<file path="config.mk">
export PLATFORM = asap7
export DESIGN_NAME = univ_shift_register
export DESIGN_NICKNAME = d
export VERILOG_FILES = /design/src/rtl/usr_pkg.sv /design/src/rtl/usr_burst_ctrl.sv /design/src/rtl/univ_shift_register.sv
export SDC_FILE = /design/constraint.sdc
export NUM_CORES = 1
export LEC_CHECK = 0
export ABC_AREA = 1
export BUFFER_PORTS_ARGS = -buffer_cell BUFx2_ASAP7_75t_R
export CORE_UTILIZATION = 50
export CORNER = WC
export DETAILED_ROUTE_END_ITERATION = 8
export GPL_ROUTABILITY_DRIVEN = 0
export MAX_ROUTING_LAYER = M5
export PLACE_DENSITY = 0.75
export SYNTH_ARGS = -nofsm -noshare
export SYNTH_HDL_FRONTEND = slang
export SYNTH_SLANG_ARGS = --single-unit
</file>
<file path="constraint.sdc">
# times in ps, capacitances in fF
create_clock -name clk -period 530 [get_ports clk]
set_input_delay 53 -clock clk [delete_from_list [all_inputs] [get_ports clk]]
set_output_delay 53 -clock clk [all_outputs]
set_load 5 [all_outputs]
</file>
<file path="src/rtl/usr_pkg.sv">
// rtl/usr_pkg.sv - mode and FSM state encodings shared by the universal shift register
package usr_pkg;

   localparam int MODE_W = 3;

   localparam logic [MODE_W-1:0] MODE_HOLD = 3'd0;
   localparam logic [MODE_W-1:0] MODE_SHR  = 3'd1;
   localparam logic [MODE_W-1:0] MODE_SHL  = 3'd2;
   localparam logic [MODE_W-1:0] MODE_ROR  = 3'd3;
   localparam logic [MODE_W-1:0] MODE_ROL  = 3'd4;
   localparam logic [MODE_W-1:0] MODE_LOAD = 3'd5;

   typedef enum logic {
      ST_IDLE  = 1'b0,
      ST_BURST = 1'b1
   } usr_state_e;

   // Only shifts and rotates may be repeated autonomously by a burst.
   function automatic logic is_shift_mode(input logic [MODE_W-1:0] m);
      return (m == MODE_SHR) || (m == MODE_SHL) || (m == MODE_ROR) || (m == MODE_ROL);
   endfunction

endpackage

</file>
<file path="src/rtl/usr_burst_ctrl.sv">
// rtl/usr_burst_ctrl.sv - IDLE/BURST sequencer: down-counts a latched shift op, yields busy/done
module usr_burst_ctrl
   import usr_pkg::*;
#(
   parameter int CNT_W = 8
) (
   input  logic              clk,
   input  logic              rst,
   input  logic [MODE_W-1:0] mode_i,
   input  logic              start_i,
   input  logic [CNT_W-1:0]  count_i,
   output logic              busy_o,
   output logic              done_o,
   output logic [MODE_W-1:0] op_o
);

   usr_state_e        state_q, state_d;
   logic [CNT_W-1:0]  rem_q, rem_d;
   logic [MODE_W-1:0] op_q, op_d;
   logic              done_q, done_d;
   logic              accept;

   assign accept = (state_q == ST_IDLE) && start_i && is_shift_mode(mode_i)
                   && (count_i != '0);

   always_ff @(posedge clk) begin
      if (rst) begin
         state_q <= ST_IDLE;
         rem_q   <= '0;
         op_q    <= MODE_HOLD;
         done_q  <= 1'b0;
      end else begin
         state_q <= state_d;
         rem_q   <= rem_d;
         op_q    <= op_d;
         done_q  <= done_d;
      end
   end

   always_comb begin
      state_d = state_q;
      rem_d   = rem_q;
      op_d    = op_q;
      done_d  = 1'b0;
      case (state_q)
         ST_IDLE: begin
            if (accept) begin
               state_d = ST_BURST;
               rem_d   = count_i;
               op_d    = mode_i;
            end
         end
         ST_BURST: begin
            rem_d = rem_q - CNT_W'(1);
            if (rem_q == CNT_W'(1)) begin
               state_d = ST_IDLE;
               done_d  = 1'b1;
            end
         end
         default: state_d = ST_IDLE;
      endcase
   end

   // The accept edge leaves q untouched, so the datapath sees HOLD then.
   always_comb begin
      busy_o = (state_q == ST_BURST);
      done_o = done_q;
      if (state_q == ST_BURST) begin
         op_o = op_q;
      end else if (accept) begin
         op_o = MODE_HOLD;
      end else begin
         op_o = mode_i;
      end
   end

endmodule

</file>
<file path="src/rtl/univ_shift_register.sv">
// rtl/univ_shift_register.sv - universal shift register: shift/rotate/load with counted burst mode
module univ_shift_register
   import usr_pkg::*;
#(
   parameter int WIDTH = 8,
   parameter int CNT_W = 8
) (
   input  logic              clk,
   input  logic              rst,
   input  logic [MODE_W-1:0] mode,
   input  logic              serial_in_r,
   input  logic              serial_in_l,
   input  logic [WIDTH-1:0]  data_in,
   input  logic              start,
   input  logic [CNT_W-1:0]  count,
   output logic [WIDTH-1:0]  q,
   output logic              serial_out_r,
   output logic              serial_out_l,
   output logic              busy,
   output logic              done
);

   logic [WIDTH-1:0]  q_q, q_d;
   logic [MODE_W-1:0] op;

   usr_burst_ctrl #(.CNT_W(CNT_W)) u_ctrl (
      .clk    (clk),
      .rst    (rst),
      .mode_i (mode),
      .start_i(start),
      .count_i(count),
      .busy_o (busy),
      .done_o (done),
      .op_o   (op)
   );

   // Reserved encodings fall through to HOLD.
   always_comb begin
      q_d = q_q;
      case (op)
         MODE_SHR:  q_d = {serial_in_r, q_q[WIDTH-1:1]};
         MODE_SHL:  q_d = {q_q[WIDTH-2:0], serial_in_l};
         MODE_ROR:  q_d = {q_q[0], q_q[WIDTH-1:1]};
         MODE_ROL:  q_d = {q_q[WIDTH-2:0], q_q[WIDTH-1]};
         MODE_LOAD: q_d = data_in;
         default:   q_d = q_q;
      endcase
   end

   always_ff @(posedge clk) begin
      if (rst) begin
         q_q <= '0;
      end else begin
         q_q <= q_d;
      end
   end

   assign q            = q_q;
   assign serial_out_r = q_q[0];
   assign serial_out_l = q_q[WIDTH-1];

endmodule

</file>
==> flow_summary.toml, run 1 <==
[critical_path]
critical_path.n_buffers_inverters = 3
critPathLaunch = "u_ctrl.busy_o$_SDFF_PP0_"
crit_path_cell_trace = "BUFx2, INVx2, AOI21x1, BUFx2, AOI21x1, NOR2x1, NOR2x2, NAND2x2, OAI21x1, AOI21x1"
crit-reg2reg-launch = "u_ctrl.busy_o$_SDFF_PP0_"
path_class = "reg2reg"
crit_top_cell = "AOI21x1_ASAP7_75t_R"
endpoint_kind = "flip-flop"
max_stage_delay_ps = 90
timing.critical_path.from_type = "flip-flop"
critPathTopFamily = "buffers and inverters"
cpMaxStageDelayCell = "DFFHQNx1_ASAP7_75t_R"
worstPathArrival_ps = 539
critical_path_required_ps = 578
worstPathMaxFanout = 12

[finish]
final-instance-count-excl-fill = 286
diodes = 0
syn2layout_area_growth_pct = 18.21
design.final.nets = 263
fin_util = 0.6216
proportion_of_layout_cells_with_a_drive_suffix_above_1 = 0.3109

[global_routing]
grt_max_degree = 15
grt_util_all_layers = 0.09572
globalRoute.totalOverflow = 0
first_pass_grt_wire_length_um = 730
first_global_vias = 1715

[synth]
syn_area_um2 = 22.82
avgSynthCellArea_um2 = 0.1147
yosys_warnings = 1
synthDistinctLibCells = 31
synth_sequential_area_ratio = 0.2684
syn-instance-count = 199
synthesized_flop_and_latch_total = 21
post_synthesis_net_count = 223

[die]
die_height_um = 8.755
std_cell_rows = 24
ioPinCount = 36
floorplan.core_area_um2 = 43.39
die_area_um2 = 76.65
chipWidth_um = 8.755
start_util = 0.5259

[route]
drt-vias-per-instance = 6.374
drt_wl_total_um = 429
number_of_drc_markers_in_iteration_0 = 28
drtAntennaViolNets = 0
route.detailed.drc = 0
drt-wirelength-per-cell_um = 1.500
firstDrtPassIters = 2
route.vias.total = 1823

[timing]
fmaxAchievable_mhz = 2035
finalHoldViolations = 0
grt_setup_unrepaired = "no"
final_max_slew_viol_count = 0
setup_total_negative_slack_ps = 0
final.period_utilization = 0.9272
period_needed_ps = 491.4
timing_worst_slew_pin_value_ps = 213.3
clock-skew-final_ps = 7.744
number_of_failing_setup_endpoints_in_the_final_timing_report = 0
slew_headroom = 0.3333

[clocking]
cts-resized-gates = 0
cts_made_buffers = 3
clk_transition_reported_paths_ps = 59
number_of_buffers_on_the_longest_clock_path = 2
post-cts-setup-buffers = 0
cts-hold-fix-buffers = 0
tritoncts_clock_tree = "done"
clock_latency_ps = 71
clock-sinks = 21
htree_num_levels = 1
clock-root-buffer = "BUFx2_ASAP7_75t_R"

[pwr]
power.static_leakage_uw = 0.2887
power_frac_clock = 0.134
power.switching_uw = 54.02
ir_worst_vdd_mv = 1.323
power.share.switching = 0.4171
power_frac_seq = 0.386
internal_power_uw = 75.22
comb_power_frac = 0.480
powerDensity_nw_per_um2 = 4802

[placed_design]
placed_cells_incl_taps = 282
placement.io_buffers = 35
dp.final_hpwl_um = 361.7

[status]
outcome = "finished, final reports clean"

[flow_run]
cap_violations = 0

[hold_path]
min_path_type = "in2reg"
hold_start = "data_in[6]"
==> cell type report <==
type	instances	area, um2
Clock buffer	4	0.2916
Fill cell	267	16.42
Inverter	36	1.691
Multi-Input combinational cell	135	14.41
Sequential cell	21	6.124
Tap cell	48	1.400
Timing Repair Buffer	42	3.062
==> tightest hold or removal path: cells and delay by family <==
family	cells	cell delay, ps
buffers and inverters	1	24
AO/OA/AOI/OAI	2	29
==> power groups by stage <==
stage,sequential [uW],clock (uW),combinational [uW]
finish,49.9,17.4,62.2
global route,50.4,18.5,65.4
CTS,49.9,17.5,62.5
detailed placement,51.5,0,62.5
global placement,51.5,0,62.3
floorplan,51.1,0,51.1
==> metrics by stage <==
stage	worst slack (ps)	total power [uW]	area (um2)	hold slack (ps)
after floorplan	42.17	102.2	22.82	62.58
after global placement	52.94	113.7	26.68	79.15
after detailed placement	49.56	114.0	26.68	79.94
after CTS	40.12	130.0	26.97	4.721
after global routing	16.54	134.2	26.97	3.957
final	38.58	129.5	26.97	4.921
==> routing by layer <==
layer | routed length [um] | track usage | up-vias
M7 | 0 | - | -
M2 | 177 | 0.1737 | 957
M1 | - | - | 741
M6 | 0 | - | 0
M3 | 197 | 0.1401 | 99
M4 | 36 | 0.02306 | 26
M5 | 19 | 0.02020 | 0
==> placed cells by master (no fill, tap or decap) <==
| cell type | count |
|---|---|
| AND4x1_ASAP7_75t_R | 6 |
| DFFHQNx1_ASAP7_75t_R | 21 |
| NAND3x1_ASAP7_75t_R | 1 |
| XOR2x2_ASAP7_75t_R | 1 |
| INVx1_ASAP7_75t_R | 29 |
| NOR2x1_ASAP7_75t_R | 29 |
| OAI21x1_ASAP7_75t_R | 17 |
| OR4x1_ASAP7_75t_R | 1 |
| AND2x2_ASAP7_75t_R | 4 |
| NAND2x2_ASAP7_75t_R | 2 |
| INVx3_ASAP7_75t_R | 1 |
| OR5x1_ASAP7_75t_R | 1 |
| AOI21x1_ASAP7_75t_R | 25 |
| NOR2x2_ASAP7_75t_R | 2 |
| AND3x1_ASAP7_75t_R | 6 |
| INVx2_ASAP7_75t_R | 6 |
| AO21x1_ASAP7_75t_R | 8 |
| AOI22x1_ASAP7_75t_R | 3 |
| NAND2x1_ASAP7_75t_R | 10 |
| OA21x2_ASAP7_75t_R | 9 |
| NOR3x1_ASAP7_75t_R | 1 |
| OA211x2_ASAP7_75t_R | 2 |
| AO221x1_ASAP7_75t_R | 1 |
| AOI221x1_ASAP7_75t_R | 1 |
| AND2x4_ASAP7_75t_R | 1 |
| BUFx2_ASAP7_75t_R | 46 |
| AOI211x1_ASAP7_75t_R | 1 |
| AO32x1_ASAP7_75t_R | 2 |
| AO22x1_ASAP7_75t_R | 1 |
==> state kept, by name, indices dropped and copies added, names as in the netlist <==
register       count
u_ctrl.done_o      1
u_ctrl.op_q        3
q                  8
u_ctrl.busy_o      1
u_ctrl.rem_q       8
==> cells in the mapped netlist <==
master                count  area (um2)
AND3x1_ASAP7_75t_R        6      0.5249
NAND2x1_ASAP7_75t_R      10      0.8748
AO21x1_ASAP7_75t_R        8      0.6998
AO22x1_ASAP7_75t_R        1      0.1312
BUFx6f_ASAP7_75t_R        1      0.1458
NAND3x1_ASAP7_75t_R       1      0.1604
AND2x4_ASAP7_75t_R        1      0.1458
INVx1_ASAP7_75t_R        29       1.268
OR5x1_ASAP7_75t_R         1      0.1166
NOR3x1_ASAP7_75t_R        1      0.1604
OR4x1_ASAP7_75t_R         1      0.1021
AOI21x1_ASAP7_75t_R      25       2.916
XOR2x2_ASAP7_75t_R        1      0.1604
AND2x2_ASAP7_75t_R        4      0.3499
AO221x1_ASAP7_75t_R       1      0.1458
DFFHQNx1_ASAP7_75t_R     21       6.124
OAI21x1_ASAP7_75t_R      17       1.983
NOR2x1_ASAP7_75t_R       29       2.537
OA211x2_ASAP7_75t_R       2      0.2333
NAND2x2_ASAP7_75t_R       2      0.2916
AOI221x1_ASAP7_75t_R      1      0.2041
BUFx2_ASAP7_75t_R         5      0.3645
INVx2_ASAP7_75t_R         6      0.3499
NOR2x2_ASAP7_75t_R        2      0.2916
AND4x1_ASAP7_75t_R        6      0.6124
AOI22x1_ASAP7_75t_R       3      0.4374
OA21x2_ASAP7_75t_R        9      0.9185
INVx3_ASAP7_75t_R         1     0.07290
AOI211x1_ASAP7_75t_R      1      0.1750
BUFx3_ASAP7_75t_R         1     0.08748
AO32x1_ASAP7_75t_R        2      0.2333
==> final timing paths <==
kind / to / slack, ps / cells after the start
worst max-delay path: q[5]$_SDFFE_PP0P_ / 39 / 10
worst min-delay path: q[6]$_SDFFE_PP0P_ / 5 / 3
worst min register to register: u_ctrl.op_q[2]$_SDFFE_PP0P_ / 78 / 1
worst max register to register: q[5]$_SDFFE_PP0P_ / 39 / 10
==> logic make-up after synthesis <==
kind of cell	Yosys count	share of synthesized area
buffers and inverters	43	0.1003
xor gates and xnor gates	1	0.007029
DFF	21	0.2684
AOI/OAI and AO/OA	70	0.3540
and+or+nand+nor	64	0.2703
No activity file was read; power rests on OpenSTA's default activity.
==> run 2, diff against run 1 <==
--- a/config.mk
+++ b/config.mk
@@ -5,7 +5,7 @@
 export SDC_FILE = /design/constraint.sdc
 export NUM_CORES = 1
 export LEC_CHECK = 0
-export ABC_AREA = 1
+export ABC_AREA = 0
 export BUFFER_PORTS_ARGS = -buffer_cell BUFx2_ASAP7_75t_R
 export CORE_UTILIZATION = 50
 export CORNER = WC
==> run 2 against run 1 <==
Net effect: total power fell by 10%; sequential cell count did not move; sequential share of layout area rose by 2.2 points; combinational power fell by 22%; hold slack improved by 6.1 ps; via count fell by 7.7%; global-route usage rose by 0.56 points; synthesized area fell by 7.2%; non-clock buffer count fell by 5; setup slack improved by 19 ps; clock power barely moved.
==> flow_summary.toml, run 2 <==
[critical_path]
r2r_cells = 6
max_stage_delay_ps = 133
timing.critical_path.from_type = "flip-flop"
worstPathArrival_ps = 521
crit-reg2reg-capture = "q[0]$_SDFFE_PP0P_"
critical_path_required_ps = 579
endpoint_kind = "flip-flop"
crit_path_cell_trace = "AND2x2, OA21x2, AO221x1, OR3x1, OA211x2, AOI221x1"
crit-reg2reg-launch = "u_ctrl.busy_o$_SDFF_PP0_"
path_class = "reg2reg"
worst-r2r-setup-slack_ps = 58
worstPathMaxFanout = 9
cpMaxStageDelayCell = "DFFHQNx1_ASAP7_75t_R"

[route]
highest_layer = "M5"
route.detailed.drc = 0
route.vias.total = 1683
dr_wl_m3_um = 191
detail_route.wirelength.m2_um = 165
m4WireLength_um = 40
drtAntennaViolNets = 0
drt-wirelength-per-cell_um = 1.681
drt_wl_total_um = 427
firstDrtPassIters = 2
drt-vias-per-instance = 6.626
number_of_drc_markers_in_iteration_0 = 41

[timing]
number_of_failing_setup_endpoints_in_the_final_timing_report = 0
timing_worst_slew_pin_value_ps = 120.8
finalHoldViolations = 0
final_max_slew_viol_count = 0
final.period_utilization = 0.8910
period_needed_ps = 472.2
slew_headroom = 0.6226
clock-skew-final_ps = 4.815
worst_slack_ps = 57.79
grt_setup_unrepaired = "no"
setup_total_negative_slack_ps = 0
fmaxAchievable_mhz = 2118

[finish]
leading_cell_type_in_the_layout_fill_and_taps_excluded = "BUFx2_ASAP7_75t_R"
diodes = 0
design.final.nets = 233
post-route-cell-area_um2 = 24.55
proportion_of_layout_cells_with_a_drive_suffix_above_1 = 0.3942
layout.cells.most_common_list = "41 x BUFx2_ASAP7_75t_R, 29 x INVx1_ASAP7_75t_R, 22 x OA21x2_ASAP7_75t_R, 21 x DFFHQNx1_ASAP7_75t_R, 12 x OR3x1_ASAP7_75t_R"
syn2layout_area_growth_pct = 15.98

[synth]
yosys.area.top_type_share = 0.2893
synthesized_flop_and_latch_total = 21
post-synth-top-count-cell = "INVx1_ASAP7_75t_R"
synth_sequential_area_ratio = 0.2893
avgSynthCellArea_um2 = 0.1183
syn-instance-count = 179
post_synth_main_area_contributors = "DFFHQNx1_ASAP7_75t_R 29%, OA21x2_ASAP7_75t_R 11%, AOI221x1_ASAP7_75t_R 7.7%"
synth.largest_area_cell = "DFFHQNx1_ASAP7_75t_R"
yosys_warnings = 1
synthDistinctLibCells = 27
most_frequently_used_flop_master_after_synthesis = "DFFHQNx1_ASAP7_75t_R"
synthArstFlopShare = 0
netlist_top_cells_count = "29 x INVx1_ASAP7_75t_R, 22 x OA21x2_ASAP7_75t_R, 21 x DFFHQNx1_ASAP7_75t_R, 12 x OR3x1_ASAP7_75t_R, 11 x BUFx2_ASAP7_75t_R"
syn_area_um2 = 21.17
post_synthesis_net_count = 203

[pwr]
finalPower_uw = 116.6
power.static_leakage_uw = 0.2649
powerDensity_nw_per_um2 = 4750
ir_worst_vdd_mv = 1.379

[die]
die_area_um2 = 72.35
ioPinCount = 36
std_cell_rows = 23
floorplan.core_area_um2 = 40.24
start_util = 0.5261
die_height_um = 8.506
chipWidth_um = 8.506

[global_routing]
first_pass_grt_wire_length_um = 711
first_global_vias = 1626
grt_max_degree = 13
globalRoute.totalOverflow = 0
grt_util_all_layers = 0.1013

[clocking]
clk_transition_reported_paths_ps = 56
post-cts-setup-buffers = 0
htree_num_levels = 1
clock-root-buffer = "BUFx2_ASAP7_75t_R"
cts_made_buffers = 3
tritoncts_clock_tree = "done"
number_of_buffers_on_the_longest_clock_path = 2
cts-hold-fix-buffers = 0
cts-resized-gates = 0
clock_latency_ps = 70
clock-sinks = 21

[placed_design]
dpl_worst_slack_ps = 71.08
placement.cell_area_um2 = 24.26
dp.final_hpwl_um = 333.6
placement.io_buffers = 35

[flow_run]
cap_violations = 0

[status]
outcome = "finished, final reports clean"

[hold_path]
min_path_type = "in2reg"
hold_start = "count[3]"
timing.hold.worst_endpoint = "u_ctrl.rem_q[3]$_SDFFE_PP0P_"
whs_path_depth = 3
[run 2: cells by family after synthesis]
family,share of synthesized area
flip-flops,0.2893
buffers and inverters,0.1074
AO/OA/AOI/OAI,0.3506
AND/OR/NAND/NOR,0.2225
XOR/XNOR,0.03030
[run 2: cell type report]
| class | instances | area [um2] |
|---|---|---|
| flip-flops and latches | 21 | 6.124 |
| inverters | 30 | 1.327 |
| well taps | 46 | 1.341 |
| fillers | 224 | 15.69 |
| multi-input cells | 116 | 12.77 |
| repair buffers | 37 | 2.697 |
| clock buffers | 4 | 0.2916 |
[run 2: worst max-delay path by stage]
stage | cells past startpoint | startpoint | end
2_1_floorplan | 8 | u_ctrl.busy_o$_SDFF_PP0_ | u_ctrl.rem_q[7]$_SDFFE_PP0P_
6_report | 6 | u_ctrl.busy_o$_SDFF_PP0_ | q[0]$_SDFFE_PP0P_
5_1_grt | 6 | u_ctrl.busy_o$_SDFF_PP0_ | q[0]$_SDFFE_PP0P_
4_1_cts | 6 | u_ctrl.busy_o$_SDFF_PP0_ | q[0]$_SDFFE_PP0P_
3_5_place_dp | 7 | count[3] | q[0]$_SDFFE_PP0P_
3_3_place_gp | 7 | count[3] | q[0]$_SDFFE_PP0P_
[run 2: where the power goes]
part / switching [uW] / internal [uW]
registers: 5.88 / 44.7
logic: 26.0 / 22.4
clock network: 11.4 / 6.00
[run 2: metrics by stage]
stage	cells	hold WS [ps]	util
after floorplan	179	63.25	-
after global placement	250	94.17	0.6029
after detailed placement	250	96.31	0.6029
after CTS	254	7.886	0.6101
after global routing	254	7.849	0.6101
final	254	10.98	0.6101
[run 2: metal layers]
| metal | up-vias | track usage |
|---|---|---|
| M1 | 685 | - |
| M2 | 863 | 0.1798 |
| M3 | 109 | 0.1423 |
| M4 | 26 | 0.02085 |
| M5 | 0 | 0.03813 |
| M6 | 0 | - |
| M7 | - | - |
[run 2: worst max-delay path, delay by kind of cell, from the launching register on]
family | cells | cell delay, ps
flip-flops | 1 | 133
AND/OR/NAND/NOR | 2 | 113
AO/OA/AOI/OAI | 4 | 203
==> run 3, diff against run 2 <==
--- a/config.mk
+++ b/config.mk
@@ -7,12 +7,13 @@
 export LEC_CHECK = 0
 export ABC_AREA = 0
 export BUFFER_PORTS_ARGS = -buffer_cell BUFx2_ASAP7_75t_R
+export CORE_ASPECT_RATIO = 1.5
 export CORE_UTILIZATION = 50
 export CORNER = WC
 export DETAILED_ROUTE_END_ITERATION = 8
 export GPL_ROUTABILITY_DRIVEN = 0
 export MAX_ROUTING_LAYER = M5
-export PLACE_DENSITY = 0.75
+export PLACE_DENSITY = 0.78
 export SYNTH_ARGS = -nofsm -noshare
 export SYNTH_HDL_FRONTEND = slang
 export SYNTH_SLANG_ARGS = --single-unit
==> constraint.sdc (replaced) <==
# times in ps, capacitances in fF
create_clock -name clk -period 430 [get_ports clk]
set_input_delay 43 -clock clk [delete_from_list [all_inputs] [get_ports clk]]
set_output_delay 43 -clock clk [all_outputs]
set_load 5 [all_outputs]
==> run 3 against run 2 <==
Net effect: die area up 0.74%; sequential power is 23% higher; fmax up 14%; setup slack got worse by 44 ps; non-clock buffer count grew 14; cell area increased by 7.8%; global-route usage down 0.40 points; hold slack worse by 6.3 ps; routed wire length grew 2.1%; clock power rose by 61%; core utilization rose by 3.5 points; sequential share of layout area shrank 1.8 points; critical path type unchanged.
==> flow_summary.toml, run 3 (synthesis gave the netlist of run 2 again) <==
[status]
outcome = "finished, final reports clean"

[finish]
leading_cell_type_in_the_layout_fill_and_taps_excluded = "BUFx2_ASAP7_75t_R"
diodes = 0
design.final.nets = 247
final-instance-count-excl-fill = 280
total_of_fill_cells_in_the_finished_design = 235
syn2layout_area_growth_pct = 25.07
post-route-cell-area_um2 = 26.48
fin_util = 0.6456
layout.cells.most_common_list = "50 x BUFx2_ASAP7_75t_R, 29 x INVx1_ASAP7_75t_R, 22 x OA21x2_ASAP7_75t_R, 21 x DFFHQNx1_ASAP7_75t_R, 12 x OR3x1_ASAP7_75t_R"
proportion_of_layout_cells_with_a_drive_suffix_above_1 = 0.4459

[timing]
setup_total_negative_slack_ps = 0
final_max_slew_viol_count = 0
period_needed_ps = 415.8
grt_setup_unrepaired = "no"
slew_headroom = 0.6515
clock-skew-final_ps = 6.309
fmaxAchievable_mhz = 2405
finalHoldWorstSlack_ps = 4.722
final.period_utilization = 0.9670
finalHoldViolations = 0
number_of_failing_setup_endpoints_in_the_final_timing_report = 0
timing_worst_slew_pin_value_ps = 111.5

[placed_design]
placed_cells_incl_taps = 270
placement.cell_area_um2 = 25.28
dp.final_hpwl_um = 348.2
placement.io_buffers = 35

[die]
die_area_um2 = 72.89
chipWidth_um = 7.312
std_cell_rows = 29
die_height_um = 9.968
ioPinCount = 36
floorplan.core_area_um2 = 41.01
start_util = 0.5162

[route]
firstDrtPassIters = 3
drt-vias-per-instance = 6.064
route.vias.total = 1698
route.detailed.drc = 0
drtAntennaViolNets = 0
drt_wl_total_um = 436
number_of_drc_markers_in_iteration_0 = 16
drt-wirelength-per-cell_um = 1.557

[global_routing]
global_route.peak_usage_layer = "M3"
grt_util_all_layers = 0.09731
global_route.usage.m2 = 0.1466
globalRoute.totalOverflow = 0
gr-usage-m4 = 0.01955
first_pass_grt_wire_length_um = 710
first_global_vias = 1689
grt_util_m3 = 0.1663
grt_max_degree = 13

[clocking]
clock-root-buffer = "BUFx2_ASAP7_75t_R"
tritoncts_clock_tree = "done"
clock-sinks = 21
clock_latency_ps = 72
htree_num_levels = 1
number_of_buffers_on_the_longest_clock_path = 2
cts_made_buffers = 3
clk_transition_reported_paths_ps = 60

[flow_run]
cap_violations = 0

[critical_path]
worstPathArrival_ps = 470
critical_path_required_ps = 485
endpoint_kind = "flip-flop"
worstPathMaxFanout = 8
path_class = "reg2reg"
timing.critical_path.from_type = "flip-flop"

[hold_path]
min_path_type = "in2reg"

[pwr]
ir_worst_vdd_mv = 2.903
power.static_leakage_uw = 0.2929
powerDensity_nw_per_um2 = 5851
run 3: path summary, 6_finish.rpt:
| kind | from | end | slack, ps | cells after the start |
|---|---|---|---|---|
| max | u_ctrl.busy_o$_SDFF_PP0_ | q[2]$_SDFFE_PP0P_ | 14 | 8 |
| min | data_in[7] | q[7]$_SDFFE_PP0P_ | 5 | 3 |
| max reg2reg | u_ctrl.busy_o$_SDFF_PP0_ | q[2]$_SDFFE_PP0P_ | 14 | 8 |
| min reg2reg | q[4]$_SDFFE_PP0P_ | q[4]$_SDFFE_PP0P_ | 102 | 1 |
run 3: worst max-delay path, stage by stage, from the launching register on:
cell	delay, ps
DFFHQNx1_ASAP7_75t_R	110
BUFx6f_ASAP7_75t_R	45
NAND2x2_ASAP7_75t_R	17
OR2x2_ASAP7_75t_R	36
OA21x2_ASAP7_75t_R	56
BUFx3_ASAP7_75t_R	38
OR3x1_ASAP7_75t_R	43
OA21x2_ASAP7_75t_R	28
AOI221x1_ASAP7_75t_R	22
run 3: metrics by stage:
step | setup WS, ps | total power [uW]
2_1_floorplan | 0.7048 | 114.0
3_3_place_gp | 10.32 | 125.2
3_5_place_dp | 3.978 | 126.2
4_1_cts | 2.640 | 152.9
5_1_grt | 0.2414 | 159.7
6_report | 14.17 | 154.9
run 3: area by class of cell:
| cell class | count | area [um2] | area share |
|---|---|---|---|
| clock buffers | 4 | 0.4228 | 0.01597 |
| flip-flops and latches | 21 | 6.124 | 0.2313 |
| repair buffers | 51 | 3.893 | 0.1470 |
| multi-input cells | 116 | 13.02 | 0.4917 |
| well taps | 58 | 1.691 | 0.06388 |
| inverters | 30 | 1.327 | 0.05011 |
run 3: timing repair:
action                                  in CTS  in global routing
endpoints found under the hold margin        1                  0
endpoints found under the setup margin       0                  2
gates resized for setup                      0                  4
setup buffers                                0                  5
hold buffers                                 1                  0
run 3: power by group:
| group | internal, uW | leakage (uW) | switching [uW] | total (uW) |
|---|---|---|---|---|
| Clock | 13.3 | 0.00707 | 14.8 | 28.1 |
| Sequential | 55.2 | 0.0577 | 6.95 | 62.2 |
| Combinational | 30.8 | 0.228 | 33.7 | 64.7 |
| Total | 99.2 | 0.293 | 55.4 | 155 |
run 3: metal layers:
metal	wire, um	vias up
M3	235	75
M7	0	-
M2	152	888
M5	19	0
M4	28	23
M6	0	0
M1	-	712
